This design was run with a modified .lib file in place of the original IHP SG13G2 PDK's. Gate delays, capacitances and power were changed (see the excerpt below), so these are not the results of the original IHP SG13G2. The PDK's .lef, .gds and wire RC files are unchanged.

`config.mk`:
```
export PLATFORM = ihp-sg13g2
export DESIGN_NAME = mux8_rr_arbiter
export DESIGN_NICKNAME = d
export VERILOG_FILES = /design/src/rtl/mux8_pkg.sv /design/src/rtl/mux8_core.sv /design/src/rtl/mux8_rr_arbiter.sv
export SDC_FILE = /design/constraint.sdc
export NUM_CORES = 1
export LEC_CHECK = 0
export BUFFER_PORTS_ARGS = -buffer_cell sg13g2_buf_4
export CAP_MARGIN = 0
export CORE_ASPECT_RATIO = 2
export CORE_MARGIN = 20
export CORE_UTILIZATION = 29
export DETAILED_ROUTE_END_ITERATION = 6
export LIB_FILES = /design/modified/sg13g2_stdcell_typ_1p20V_25C.lib
export SETUP_SLACK_MARGIN = 0.1
export SYNTH_ARGS = -nofsm -noshare
export SYNTH_HDL_FRONTEND = slang
export SYNTH_SLANG_ARGS = --single-unit
```
`constraint.sdc`:
```
create_clock -name clk -period 3.96 [get_ports clk]
set_input_delay 0.594 -clock clk [delete_from_list [all_inputs] [get_ports clk]]
set_output_delay 0.594 -clock clk [all_outputs]
set_load 0.05 [all_outputs]
```
`src/rtl/mux8_pkg.sv`:
```
// Shared types, sizes and the round-robin pick function for the 8-way mux arbiter.
package mux8_pkg;
  localparam int NREQ = 8;
  localparam int SELW = 3;

  typedef enum logic [1:0] {IDLE, XFER, WAIT} state_t;

  // First requester at or after ptr, circularly. Scanning downward lets the
  // smallest offset win without an early exit.
  function automatic logic [SELW-1:0] rr_pick(input logic [NREQ-1:0] req,
                                              input logic [SELW-1:0] ptr);
    logic [SELW:0]   idx;
    logic [SELW-1:0] pick;
    pick = '0;
    for (int k = NREQ-1; k >= 0; k--) begin
      idx = {1'b0, ptr} + (SELW+1)'(k);
      if (req[idx[SELW-1:0]]) pick = idx[SELW-1:0];
    end
    return pick;
  endfunction
endpackage

```
`src/rtl/mux8_core.sv`:
```
// Shared combinational 8:1 datapath mux.
module mux8_core
  import mux8_pkg::*;
#(
  parameter int WIDTH = 1
) (
  input  logic [SELW-1:0]             sel,
  input  logic [NREQ-1:0][WIDTH-1:0]  d,
  output logic [WIDTH-1:0]            y
);
  assign y = d[sel];
endmodule

```
`src/rtl/mux8_rr_arbiter.sv`:
```
// Round-robin arbiter sequencing eight requesters through one shared 8:1 mux,
// with a registered valid/ready output.
module mux8_rr_arbiter
  import mux8_pkg::*;
#(
  parameter int WIDTH = 1
) (
  input  logic                        clk,
  input  logic                        reset,
  input  logic [NREQ-1:0]             req,
  input  logic [NREQ-1:0][WIDTH-1:0]  d,
  output logic [NREQ-1:0]             grant,
  output logic [SELW-1:0]             sel,
  output logic [WIDTH-1:0]            y,
  output logic                        out_valid,
  input  logic                        out_ready
);
  state_t          state, state_nxt;
  logic [SELW-1:0] ptr;
  logic [SELW-1:0] pick;
  logic [WIDTH-1:0] mux_y;

  assign pick = rr_pick(req, ptr);

  mux8_core #(.WIDTH(WIDTH)) u_core (
    .sel (sel),
    .d   (d),
    .y   (mux_y)
  );

  always_ff @(posedge clk) begin
    if (reset) state <= IDLE;
    else       state <= state_nxt;
  end

  always_comb begin
    state_nxt = state;
    case (state)
      IDLE:    if (|req) state_nxt = XFER;
      XFER:    state_nxt = WAIT;
      WAIT:    if (out_ready) state_nxt = IDLE;
      default: state_nxt = IDLE;
    endcase
  end

  // grant defaults low every cycle so it is a single-cycle pulse in XFER.
  always_ff @(posedge clk) begin
    if (reset) begin
      grant     <= '0;
      sel       <= '0;
      y         <= '0;
      out_valid <= 1'b0;
      ptr       <= '0;
    end else begin
      grant <= '0;
      case (state)
        IDLE: if (|req) begin
          sel   <= pick;
          grant <= {{(NREQ-1){1'b0}}, 1'b1} << pick;
        end
        XFER: begin
          y         <= mux_y;
          out_valid <= 1'b1;
        end
        WAIT: if (out_ready) begin
          out_valid <= 1'b0;
          ptr       <= sel + 3'd1;
        end
        default: ;
      endcase
    end
  end
endmodule

```
`ihp-sg13g2_excerpts/config.mk`:
```
# Excerpt of ihp-sg13g2/config.mk
# A value set with ?= is a default, which the design's own settings replace.
export DONT_USE_CELLS += \
sg13g2_lgcp_1 \
sg13g2_sighold \
sg13g2_slgcp_1 \
sg13g2_dfrbp_2
export IO_PLACER_V ?= Metal2
export IO_PLACER_H ?= Metal3
export CORE_MARGIN ?= 17.5
export PLACE_DENSITY ?= 0.65
export MIN_ROUTING_LAYER    ?= Metal2
export MAX_ROUTING_LAYER    ?= Metal5
```
`ihp-sg13g2_excerpts/tech.lef`:
```
# Excerpt of ihp-sg13g2/lef/sg13g2_tech.lef
LAYER Metal1
  TYPE ROUTING ;
  DIRECTION HORIZONTAL ;
  PITCH 0.42 ;
  WIDTH 0.16 ;
END Metal1
LAYER Metal2
  TYPE ROUTING ;
  DIRECTION VERTICAL ;
  PITCH 0.48 ;
  WIDTH 0.20 ;
END Metal2
LAYER Metal3
  TYPE ROUTING ;
  DIRECTION HORIZONTAL ;
  PITCH 0.42 ;
  WIDTH 0.20 ;
END Metal3
LAYER Metal4
  TYPE ROUTING ;
  DIRECTION VERTICAL ;
  PITCH 0.48 ;
  WIDTH 0.20 ;
END Metal4
LAYER Metal5
  TYPE ROUTING ;
  DIRECTION HORIZONTAL ;
  PITCH 0.42 ;
  WIDTH 0.20 ;
END Metal5
# Excerpt of ihp-sg13g2/lef/sg13g2_stdcell.lef
SITE CoreSite
  CLASS CORE ;
  SIZE 0.48 BY 3.78 ;
END CoreSite
```
`ihp-sg13g2_excerpts/setRC.tcl`:
```
# Excerpt of ihp-sg13g2/setRC.tcl
# Resistance in kohm and capacitance in pF, per um of wire. Final timing uses extracted values instead.
set_layer_rc -layer Metal2 -resistance 2.53519E-03 -capacitance 1.69121E-04
set_layer_rc -layer Metal3 -resistance 1.54329E-03 -capacitance 1.82832E-04
set_layer_rc -layer Metal4 -resistance 6.31424E-04 -capacitance 1.66454E-04
set_layer_rc -layer Metal5 -resistance 6.84051E-04 -capacitance 8.57431E-05
set_wire_rc -signal -resistance 2.07259E-03 -capacitance 1.73072E-04
set_wire_rc -clock -resistance 2.48603E-03 -capacitance 1.44812E-04
```
`ihp-sg13g2_excerpts/modified/cells.lib`:
```
/* Modified .lib (not the original IHP SG13G2 values) */
/* Excerpt of the modified library that the flow read. Cells: for some kinds of gate, the type with
   the most instances after synthesis. It also covers part of the worst setup path after synthesis.
   Some of that path's arcs have their delay table, with only the index points near the path's slews
   and loads. Of an arc's conditions, only those that set its delay on the path are kept. Further
   tables are examples, with their first few index points only. Other cells, attributes and tables
   are omitted. */
/* /design/modified/sg13g2_stdcell_typ_1p20V_25C.lib (modified) */
library (sg13g2_stdcell_typ_1p20V_25C) {
  delay_model : table_lookup;
  capacitive_load_unit (1,pf);
  leakage_power_unit : "1pW";
  time_unit : "1ns";
  voltage_unit : "1V";
  nom_voltage : 1.2;
  power_lut_template (POWER_7x7ds1) {
    variable_1 : input_transition_time;
    variable_2 : total_output_net_capacitance;
  }
  lu_table_template (TIMING_DELAY_7x7ds1) {
    variable_1 : input_net_transition;
    variable_2 : total_output_net_capacitance;
  }
  power_lut_template (passive_POWER_7x1ds1) {
    variable_1 : input_transition_time;
  }
  cell (sg13g2_a21oi_1) {
    area : 9.072;
    cell_leakage_power : 64.1071;
    pin (Y) {
      direction : "output";
      function : "!((A1*A2)+B1)";
      internal_power () {
        related_pin : "B1";
        rise_power (POWER_7x7ds1) {
          index_1 ("0.0186, 0.0966, 0.174");
          index_2 ("0.001, 0.0234");
          values ( \
            "0.00368198, 0.00441662", \
            "0.00358439, 0.00400802", \
            "0.00383723, 0.00388233" \
          );
        }
      }
    }
    pin (A1) {
      direction : "input";
      capacitance : 0.00358656;
    }
    pin (A2) {
      direction : "input";
      capacitance : 0.00362889;
    }
    pin (B1) {
      direction : "input";
      capacitance : 0.00342517;
    }
  }
  cell (sg13g2_a221oi_1) {
    area : 14.5152;
    pin (Y) {
      direction : "output";
      function : "!((A1*A2)+(B1*B2)+C1)";
      timing () {
        related_pin : "B1";
        timing_sense : negative_unate;
        timing_type : combinational;
        when : "(A1 * !A2 * B2 * !C1)";
        cell_fall (TIMING_DELAY_7x7ds1) {
          index_1 ("0.0966, 0.174");
          index_2 ("0.001, 0.0234");
          values ( \
            "0.123576, 0.292587", \
            "0.155696, 0.352352" \
          );
        }
      }
    }
    pin (A1) {
      direction : "input";
      capacitance : 0.00353019;
    }
    pin (A2) {
      direction : "input";
      capacitance : 0.00357294;
    }
    pin (B1) {
      direction : "input";
      capacitance : 0.00348019;
    }
    pin (B2) {
      direction : "input";
      capacitance : 0.0035945;
    }
    pin (C1) {
      direction : "input";
      capacitance : 0.00339852;
    }
  }
  cell (sg13g2_and2_1) {
    area : 9.072;
    cell_leakage_power : 70.1811;
    pin (X) {
      direction : "output";
      function : "(A*B)";
      timing () {
        related_pin : "A";
        timing_sense : positive_unate;
        timing_type : combinational;
        cell_rise (TIMING_DELAY_7x7ds1) {
          index_1 ("0.0186, 0.0966, 0.174");
          index_2 ("0.001, 0.0234");
          values ( \
            "0.0689494, 0.140485", \
            "0.102427, 0.174975", \
            "0.124395, 0.197803" \
          );
        }
      }
    }
    pin (A) {
      direction : "input";
      capacitance : 0.0022883;
    }
    pin (B) {
      direction : "input";
      capacitance : 0.00228251;
    }
  }
  cell (sg13g2_buf_2) {
    area : 9.072;
    pin (X) {
      direction : "output";
      function : "A";
      timing () {
        related_pin : "A";
        timing_sense : positive_unate;
        timing_type : combinational;
        cell_fall (TIMING_DELAY_7x7ds1) {
          index_1 ("0.0186, 0.0966");
          index_2 ("0.001, 0.0468");
          values ( \
            "0.0732572, 0.147082", \
            "0.116794, 0.192179" \
          );
        }
      }
    }
    pin (A) {
      direction : "input";
      capacitance : 0.00306453;
    }
  }
  cell (sg13g2_buf_8) {
    area : 23.5872;
    cell_leakage_power : 609.567;
    pin (X) {
      direction : "output";
      function : "A";
    }
    pin (A) {
      direction : "input";
      capacitance : 0.010022;
    }
  }
  cell (sg13g2_dfrbpq_1) {
    area : 48.9888;
    cell_leakage_power : 250.153;
    pin (Q) {
      direction : "output";
      function : "IQ";
      timing () {
        related_pin : "CLK";
        timing_sense : non_unate;
        timing_type : rising_edge;
        cell_rise (TIMING_DELAY_7x7ds1) {
          index_1 ("0.0186, 0.0966");
          index_2 ("0.001, 0.0234");
          values ( \
            "0.232905, 0.330118", \
            "0.288886, 0.386956" \
          );
        }
      }
    }
    pin (CLK) {
      direction : "input";
      capacitance : 0.00312974;
      internal_power () {
        rise_power (passive_POWER_7x1ds1) {
          index_1 ("0.0186, 0.0966, 0.174");
          values ( \
            "0.0167911, 0.016204, 0.0162441" \
          );
        }
      }
    }
    pin (D) {
      direction : "input";
      capacitance : 0.00160417;
    }
    pin (RESET_B) {
      direction : "input";
      capacitance : 0.00574793;
    }
    ff (IQ,IQN) {
      clear : "RESET_B'";
      clocked_on : "CLK";
      next_state : "D";
    }
  }
  cell (sg13g2_inv_1) {
    area : 5.4432;
    cell_leakage_power : 52.9227;
    pin (Y) {
      direction : "output";
      function : "!(A)";
      timing () {
        related_pin : "A";
        timing_sense : negative_unate;
        timing_type : combinational;
        cell_rise (TIMING_DELAY_7x7ds1) {
          index_1 ("0.0186, 0.0966");
          index_2 ("0.001, 0.0234");
          values ( \
            "0.0203591, 0.0840479", \
            "0.0394351, 0.126105" \
          );
        }
      }
    }
    pin (A) {
      direction : "input";
      capacitance : 0.00263805;
    }
  }
  cell (sg13g2_mux2_1) {
    area : 18.144;
    pin (X) {
      direction : "output";
      function : "(!S*A0)+(S*A1)";
      timing () {
        related_pin : "A1";
        timing_sense : positive_unate;
        timing_type : combinational;
        cell_fall (TIMING_DELAY_7x7ds1) {
          index_1 ("0.0186, 0.0966, 0.174");
          index_2 ("0.001, 0.0234, 0.039");
          values ( \
            "0.102813, 0.182074, 0.221842", \
            "0.136396, 0.216703, 0.256678", \
            "0.161861, 0.244421, 0.284687" \
          );
        }
      }
    }
    pin (A0) {
      direction : "input";
      capacitance : 0.00311422;
    }
    pin (A1) {
      direction : "input";
      capacitance : 0.00323076;
    }
    pin (S) {
      direction : "input";
      capacitance : 0.00565635;
    }
  }
  cell (sg13g2_mux4_1) {
    area : 38.1024;
    cell_leakage_power : 251.087;
    pin (X) {
      direction : "output";
      function : "(A0*(!S0*!S1))+(A1*(S0*!S1))+(A2*(!S0*S1))+(A3*(S0*S1))";
      internal_power () {
        related_pin : "S1";
        rise_power (POWER_7x7ds1) {
          index_1 ("0.0186, 0.0966, 0.174");
          index_2 ("0.001, 0.0234, 0.039");
          values ( \
            "0.0131626, 0.0136921, 0.013773", \
            "0.0136819, 0.0143233, 0.0143654", \
            "0.0141632, 0.0146484, 0.0147758" \
          );
        }
      }
    }
    pin (A0) {
      direction : "input";
      capacitance : 0.00311629;
    }
    pin (A1) {
      direction : "input";
      capacitance : 0.00309091;
    }
    pin (A2) {
      direction : "input";
      capacitance : 0.00311478;
    }
    pin (A3) {
      direction : "input";
      capacitance : 0.00318395;
    }
    pin (S0) {
      direction : "input";
      capacitance : 0.00923863;
    }
    pin (S1) {
      direction : "input";
      capacitance : 0.00562022;
    }
  }
  cell (sg13g2_nand2_1) {
    area : 7.2576;
    pin (Y) {
      direction : "output";
      function : "!(A*B)";
      timing () {
        related_pin : "B";
        timing_sense : negative_unate;
        timing_type : combinational;
        cell_fall (TIMING_DELAY_7x7ds1) {
          index_1 ("0.0966, 0.174");
          index_2 ("0.001, 0.0234");
          values ( \
            "0.0770058, 0.212927", \
            "0.0954228, 0.253303" \
          );
        }
      }
    }
    pin (A) {
      direction : "input";
      capacitance : 0.00239532;
    }
    pin (B) {
      direction : "input";
      capacitance : 0.00247184;
    }
  }
  cell (sg13g2_nand2b_1) {
    area : 9.072;
    cell_leakage_power : 68.1675;
    pin (Y) {
      direction : "output";
      function : "!(!A_N*B)";
    }
    pin (A_N) {
      direction : "input";
      capacitance : 0.00186101;
    }
    pin (B) {
      direction : "input";
      capacitance : 0.00251106;
    }
  }
  cell (sg13g2_nor2_1) {
    area : 7.2576;
    cell_leakage_power : 39.8033;
    pin (Y) {
      direction : "output";
      function : "!(A+B)";
    }
    pin (A) {
      direction : "input";
      capacitance : 0.00255417;
    }
    pin (B) {
      direction : "input";
      capacitance : 0.00245201;
    }
  }
  cell (sg13g2_nor4_1) {
    area : 10.8864;
    pin (Y) {
      direction : "output";
      function : "!(A+B+C+D)";
      timing () {
        related_pin : "A";
        timing_sense : negative_unate;
        timing_type : combinational;
        cell_rise (TIMING_DELAY_7x7ds1) {
          index_1 ("0.0966, 0.174");
          index_2 ("0.001, 0.0234");
          values ( \
            "0.196214, 0.568055", \
            "0.219637, 0.594895" \
          );
        }
      }
    }
    pin (A) {
      direction : "input";
      capacitance : 0.00250887;
    }
    pin (B) {
      direction : "input";
      capacitance : 0.00252252;
    }
    pin (C) {
      direction : "input";
      capacitance : 0.00249676;
    }
    pin (D) {
      direction : "input";
      capacitance : 0.00237938;
    }
  }
  cell (sg13g2_o21ai_1) {
    area : 9.072;
    cell_leakage_power : 130.439;
    pin (Y) {
      direction : "output";
      function : "!((A1+A2)*B1)";
      timing () {
        related_pin : "B1";
        timing_sense : negative_unate;
        timing_type : combinational;
        when : "(!A1 * A2)";
        cell_rise (TIMING_DELAY_7x7ds1) {
          index_1 ("0.0966, 0.174");
          index_2 ("0.001, 0.0234");
          values ( \
            "0.0879859, 0.259171", \
            "0.110022, 0.322872" \
          );
        }
      }
    }
    pin (A1) {
      direction : "input";
      capacitance : 0.00310183;
    }
    pin (A2) {
      direction : "input";
      capacitance : 0.00307335;
    }
    pin (B1) {
      direction : "input";
      capacitance : 0.00295286;
    }
  }
  cell (sg13g2_or2_1) {
    area : 9.072;
    cell_leakage_power : 96.5118;
    pin (X) {
      direction : "output";
      function : "(A+B)";
      timing () {
        related_pin : "A";
        timing_sense : positive_unate;
        timing_type : combinational;
        cell_rise (TIMING_DELAY_7x7ds1) {
          index_1 ("0.0186, 0.0966");
          index_2 ("0.001, 0.0234, 0.039");
          values ( \
            "0.0963871, 0.209203, 0.283474", \
            "0.159937, 0.273648, 0.348009" \
          );
        }
      }
    }
    pin (A) {
      direction : "input";
      capacitance : 0.00241938;
    }
    pin (B) {
      direction : "input";
      capacitance : 0.00225118;
    }
  }
  cell (sg13g2_tiehi) {
    area : 7.2576;
    cell_leakage_power : 42.9689;
    pin (L_HI) {
      direction : "output";
      function : "1";
    }
  }
  cell (sg13g2_xnor2_1) {
    area : 14.5152;
    cell_leakage_power : 177.238;
    pin (Y) {
      direction : "output";
      function : "!(A^B)";
      timing () {
        related_pin : "A";
        timing_sense : non_unate;
        timing_type : combinational;
        cell_rise (TIMING_DELAY_7x7ds1) {
          index_1 ("0.0186, 0.0966");
          index_2 ("0.001, 0.0234, 0.039");
          values ( \
            "0.056028, 0.192007, 0.284637", \
            "0.0843959, 0.22514, 0.318145" \
          );
        }
      }
    }
    pin (A) {
      direction : "input";
      capacitance : 0.00545314;
    }
    pin (B) {
      direction : "input";
      capacitance : 0.00493566;
    }
  }
}
```
(results with the modified .lib)
# == Cells and area after synthesis, for the excerpt's cell types ==
# synth_cells_by_type
cell_type,count,area_um2
nor2_1,20,145.2
dfrbpq_1,18,881.8
a21oi_1,18,163.3
o21ai_1,16,145.2
mux4_1,13,495.3
nor4_1,9,98.0
nand2b_1,9,81.6
inv_1,9,49.0
and2_1,8,72.6
mux2_1,7,127.0
nand2_1,7,50.8
buf_8,4,94.3
a221oi_1,4,58.1
buf_2,2,18.1
or2_1,2,18.1
xnor2_1,1,14.5
tiehi,1,7.3
other types (17),41,540.5
total,189,3060.7

# == Slew, load and delay along the worst setup path after synthesis ==
# OpenSTA, ideal clock, no wires.
# synth_launch
kind,in2reg
port_arrival_ns,0.5940
# synth_path_arcs
cell_type,pins,edges,input_slew_ns,fanout,load_cap_pF,arc_delay_ns
buf_2,A to X,fall to fall,0.0000,10,0.0283,0.1067
mux4_1,A0 to X,fall to fall,0.0658,3,0.0091,0.2207
mux2_1,A1 to X,fall to fall,0.0607,4,0.0119,0.1598
o21ai_1,A1 to Y,fall to rise,0.0646,1,0.0035,0.1781
a221oi_1,B1 to Y,rise to fall,0.1378,1,0.0029,0.1560
o21ai_1,B1 to Y,fall to rise,0.1226,2,0.0049,0.1278
nand2_1,B to Y,rise to fall,0.1557,4,0.0102,0.1534
nor4_1,A to Y,fall to rise,0.1074,1,0.0016,0.2093
# synth_path_end
arrival_ns,1.9060
required_ns,3.7224
path_slack_ns,1.8164

(results with the modified .lib)
==> metrics.log <==
INFO  metric cts_sinks = 18
INFO  metric cell_area_after_placement = 3520 µm²
INFO  metric buffer_cell_driving_the_clock_tree_root = buf_8
INFO  metric yosys-top-cells-count = 20 x nor2_1, 18 x a21oi_1, 18 x dfrbpq_1
INFO  metric regArea = 882 µm²
INFO  metric place.gp.congestion = 0.484
INFO  metric worst_hold_path.endpoint = out_valid
INFO  metric die-area = 20900 µm²
INFO  metric detailed_route_via_count = 1578
INFO  metric detail_route.iter0.violations = 152
INFO  metric clock_tree_from_tritoncts = done
INFO  metric yosys.cell_count.top_type = nor2_1
INFO  metric clkSlewWorstSetupHoldPaths = 30 ps
INFO  metric core_region_area = 10100 µm²
INFO  metric largest_net_degree_at_the_start_of_global_routing = 9
INFO  metric hpwlAfterDp = 5140 µm
INFO  metric residual_antenna_violating_net_count_after_detailed_routing = 0
INFO  metric wirelength = 6190 µm
INFO  metric nWellTaps = 0
INFO  metric worstReg2RegStart = ptr[1]
INFO  metric cpMaxStageDelayCell = dfrbpq_1
INFO  metric initial_core_util = 30.2%
INFO  metric finalCritPeriodShare = 67.7%
INFO  metric synthesis.area = 3060 µm²
INFO  metric place.detailed.instances = 244
INFO  metric total_nets_final = 270
INFO  metric crit_required = 3870 ps
INFO  metric achievable-frequency = 0.373 GHz
INFO  metric yosysTopAreaCell = dfrbpq_1
INFO  metric post-cts-setup-buffer-count = 0
INFO  metric synth_warnings = 1
INFO  metric crit_buf_inv = 2
INFO  metric cts_stage_hold_buffer_count = 0
INFO  metric stdcell_count = 251
INFO  metric critical_path.top_delay_family = simple AND/OR/NAND/NOR gates
INFO  metric synth_top_flop_cell = dfrbpq_1
INFO  metric fin_crit = 2680 ps
INFO  metric synth.area.top_cells = dfrbpq_1 29%, mux4_1 16%, a21oi_1 5.3%, nor2_1 4.7%, o21ai_1 4.7%
INFO  metric cts_made_buffers = 5
INFO  metric rows = 37
INFO  metric synthDistinctLibCells = 34
INFO  metric fanout_violations = 0
INFO  metric setup_total_negative_slack = 0 ps
INFO  metric synth_top_cell_area_share = 28.8%
INFO  metric hold_path.class = reg -> reg
INFO  metric ys_seq_area_share = 28.8%
INFO  metric worstPathMaxFanout = 8
INFO  metric worstHoldPathCells = 2
INFO  metric io_buffer_count = 31
INFO  metric worst-slew-pin-transition = 435 ps
INFO  metric timing.critical_path.slowest_cell_delay = 450 ps
INFO  metric first_global_vias = 1470
INFO  metric synthesis.area_per_instance = 16.2 µm²
INFO  metric post_route_cells_drive_above_1_share = 17.1%
INFO  metric timing_hold_violations_final = 0
INFO  metric arrival = 2590 ps
INFO  metric critical_path.startpoint_type = flop
INFO  metric path_common_cell = buf_1
INFO  metric total_leakage_power = 305 nW
INFO  metric setup_viol_count_final = 0
INFO  metric rrSetupSlack = 1280 ps
INFO  metric final_cell_area = 3650 µm²
INFO  metric final.setup_skew = 2.03 ps
INFO  metric grt_util_all_layers = 4.16%
INFO  metric n_antenna_cell = 0
INFO  metric remaining_overflow_grt = 0
INFO  metric htreeDepth = 2
INFO  metric route.detailed.drc = 0
INFO  metric post_cts.resized_instances = 0
INFO  metric vias_per_cell = 6.29
INFO  metric ff2ff_path_depth = 9
INFO  metric synthCells = 189
INFO  metric worst_skew_pair.late_latency = 170 ps
INFO  metric timing_worst_setup_path_type = reg -> reg
INFO  metric die_span_x = 113 µm
INFO  metric power_per_cell_area = 211 nW/µm²
INFO  metric antenna_found_initial = 0
INFO  metric min_from = out_valid
INFO  metric timing_max_transition_violations_final = 0
INFO  metric first_pass_iters = 4
INFO  metric area_growth = 19.4%
INFO  metric critical_path.reg2reg.endpoint = grant[4]
INFO  metric max_slew_margin = 82.7%
INFO  metric multiInputGateArea = 1870 µm²
INFO  metric grt_setup_unrepaired = no
INFO  metric status = completed
INFO  metric register_bit_total_from_synthesis = 18
INFO  metric timing.max_cap.violations = 0
INFO  metric grt_first_pass_wirelength = 9540 µm
INFO  metric power.ir.vdd_worst = 0.000927 V
INFO  metric timing.critical_path.cells = buf_1 > buf_1 > mux4_1 > nor3_1 > nor4_2 > a21o_1 > o21ai_1 > nand2_1 > nor4_1
INFO  metric number_of_filler_instances_in_the_final_layout = 691
INFO  metric ioPinCount = 32
INFO  metric die_h = 185 µm
INFO  metric max-clock-path-buffers = 2
INFO  metric routedWlPerCell = 24.7 µm
INFO  metric critical_path.endpoint_type = flop
==> where the power goes <==
part           internal [mW]  switching (mW)
clock                  0.167          0.0537
combinational         0.0868          0.0613
sequential             0.395         0.00832
==> metrics by stage <==
step / hold WS [ps] / setup WS [ps] / total power, mW / util, %
after detailed placement: 467 / 1320 / 0.555 / 34.7
after global placement: 452 / 1310 / 0.553 / 34.7
after floorplan: 511 / 1820 / 0.512 / -
final: 483 / 1280 / 0.773 / 36.0
after global routing: 523 / 1090 / 0.793 / 36.0
after CTS: 489 / 1290 / 0.776 / 36.0
==> worst max path at each step <==
stage / cells after the start / startpoint / slack (ps) / end
after floorplan: 8 / req[0] / 1820 / grant[0]
after global placement: 9 / ptr[1] / 1310 / grant[0]
after detailed placement: 9 / ptr[1] / 1320 / grant[4]
after CTS: 9 / ptr[1] / 1290 / grant[4]
after global routing: 9 / ptr[1] / 1090 / grant[0]
final: 9 / ptr[1] / 1280 / grant[4]
==> cell usage in the layout, fill, tap and decap left out, types with 5 or more instances in the layout <==
master / n
a21oi_1: 18
nand2_1: 7
and2_1: 8
inv_1: 9
dfrbpq_1: 18
a21o_1: 5
buf_1: 19
nand3_1: 7
nand2b_1: 9
nand3b_1: 5
tiehi: 18
mux2_1: 7
o21ai_1: 16
nor4_1: 9
buf_8: 5
mux4_1: 13
nor2_1: 20
buf_4: 31
==> per-layer routing <==
layer   global-route usage (%)  vias up  routed length, µm
Metal5                       0        -                  0
Metal4                       0        0                307
Metal3                    4.41       48               2030
Metal2                    13.4      697               3850
Metal1                       -      833                  -
==> worst register-to-register path: stages, from the launching register on <==
cell and delay [ps]:
dfrbpq_1 450, buf_1 360, buf_1 290, mux4_1 190
nor3_1 180, nor4_2 100, a21o_1 210, o21ai_1 190
nand2_1 200, nor4_1 250
==> cell type report <==
cell class                 count  share of cell area [%]
timing repair buffer          50                    16.1
clock buffer                   7                    3.72
multi-input combinational    149                    51.1
tie                           18                    3.57
inverter                       9                    1.34
sequential                    18                    24.1
==> state kept, by name (all words and copies together), names as in the netlist <==
| register | flops |
|---|---|
| state | 2 |
| sel | 3 |
| out_valid | 1 |
| y | 1 |
| grant | 8 |
| ptr | 3 |
==> cells by family after synthesis <==
family	share of synthesized area [%]
flops	28.8
mux	20.3
simple gates	23.8
xor+xnor	0.948
buf+inv	9.90
compound gates	15.9
other cells	0.237
Power figures use the tool's default switching activity.
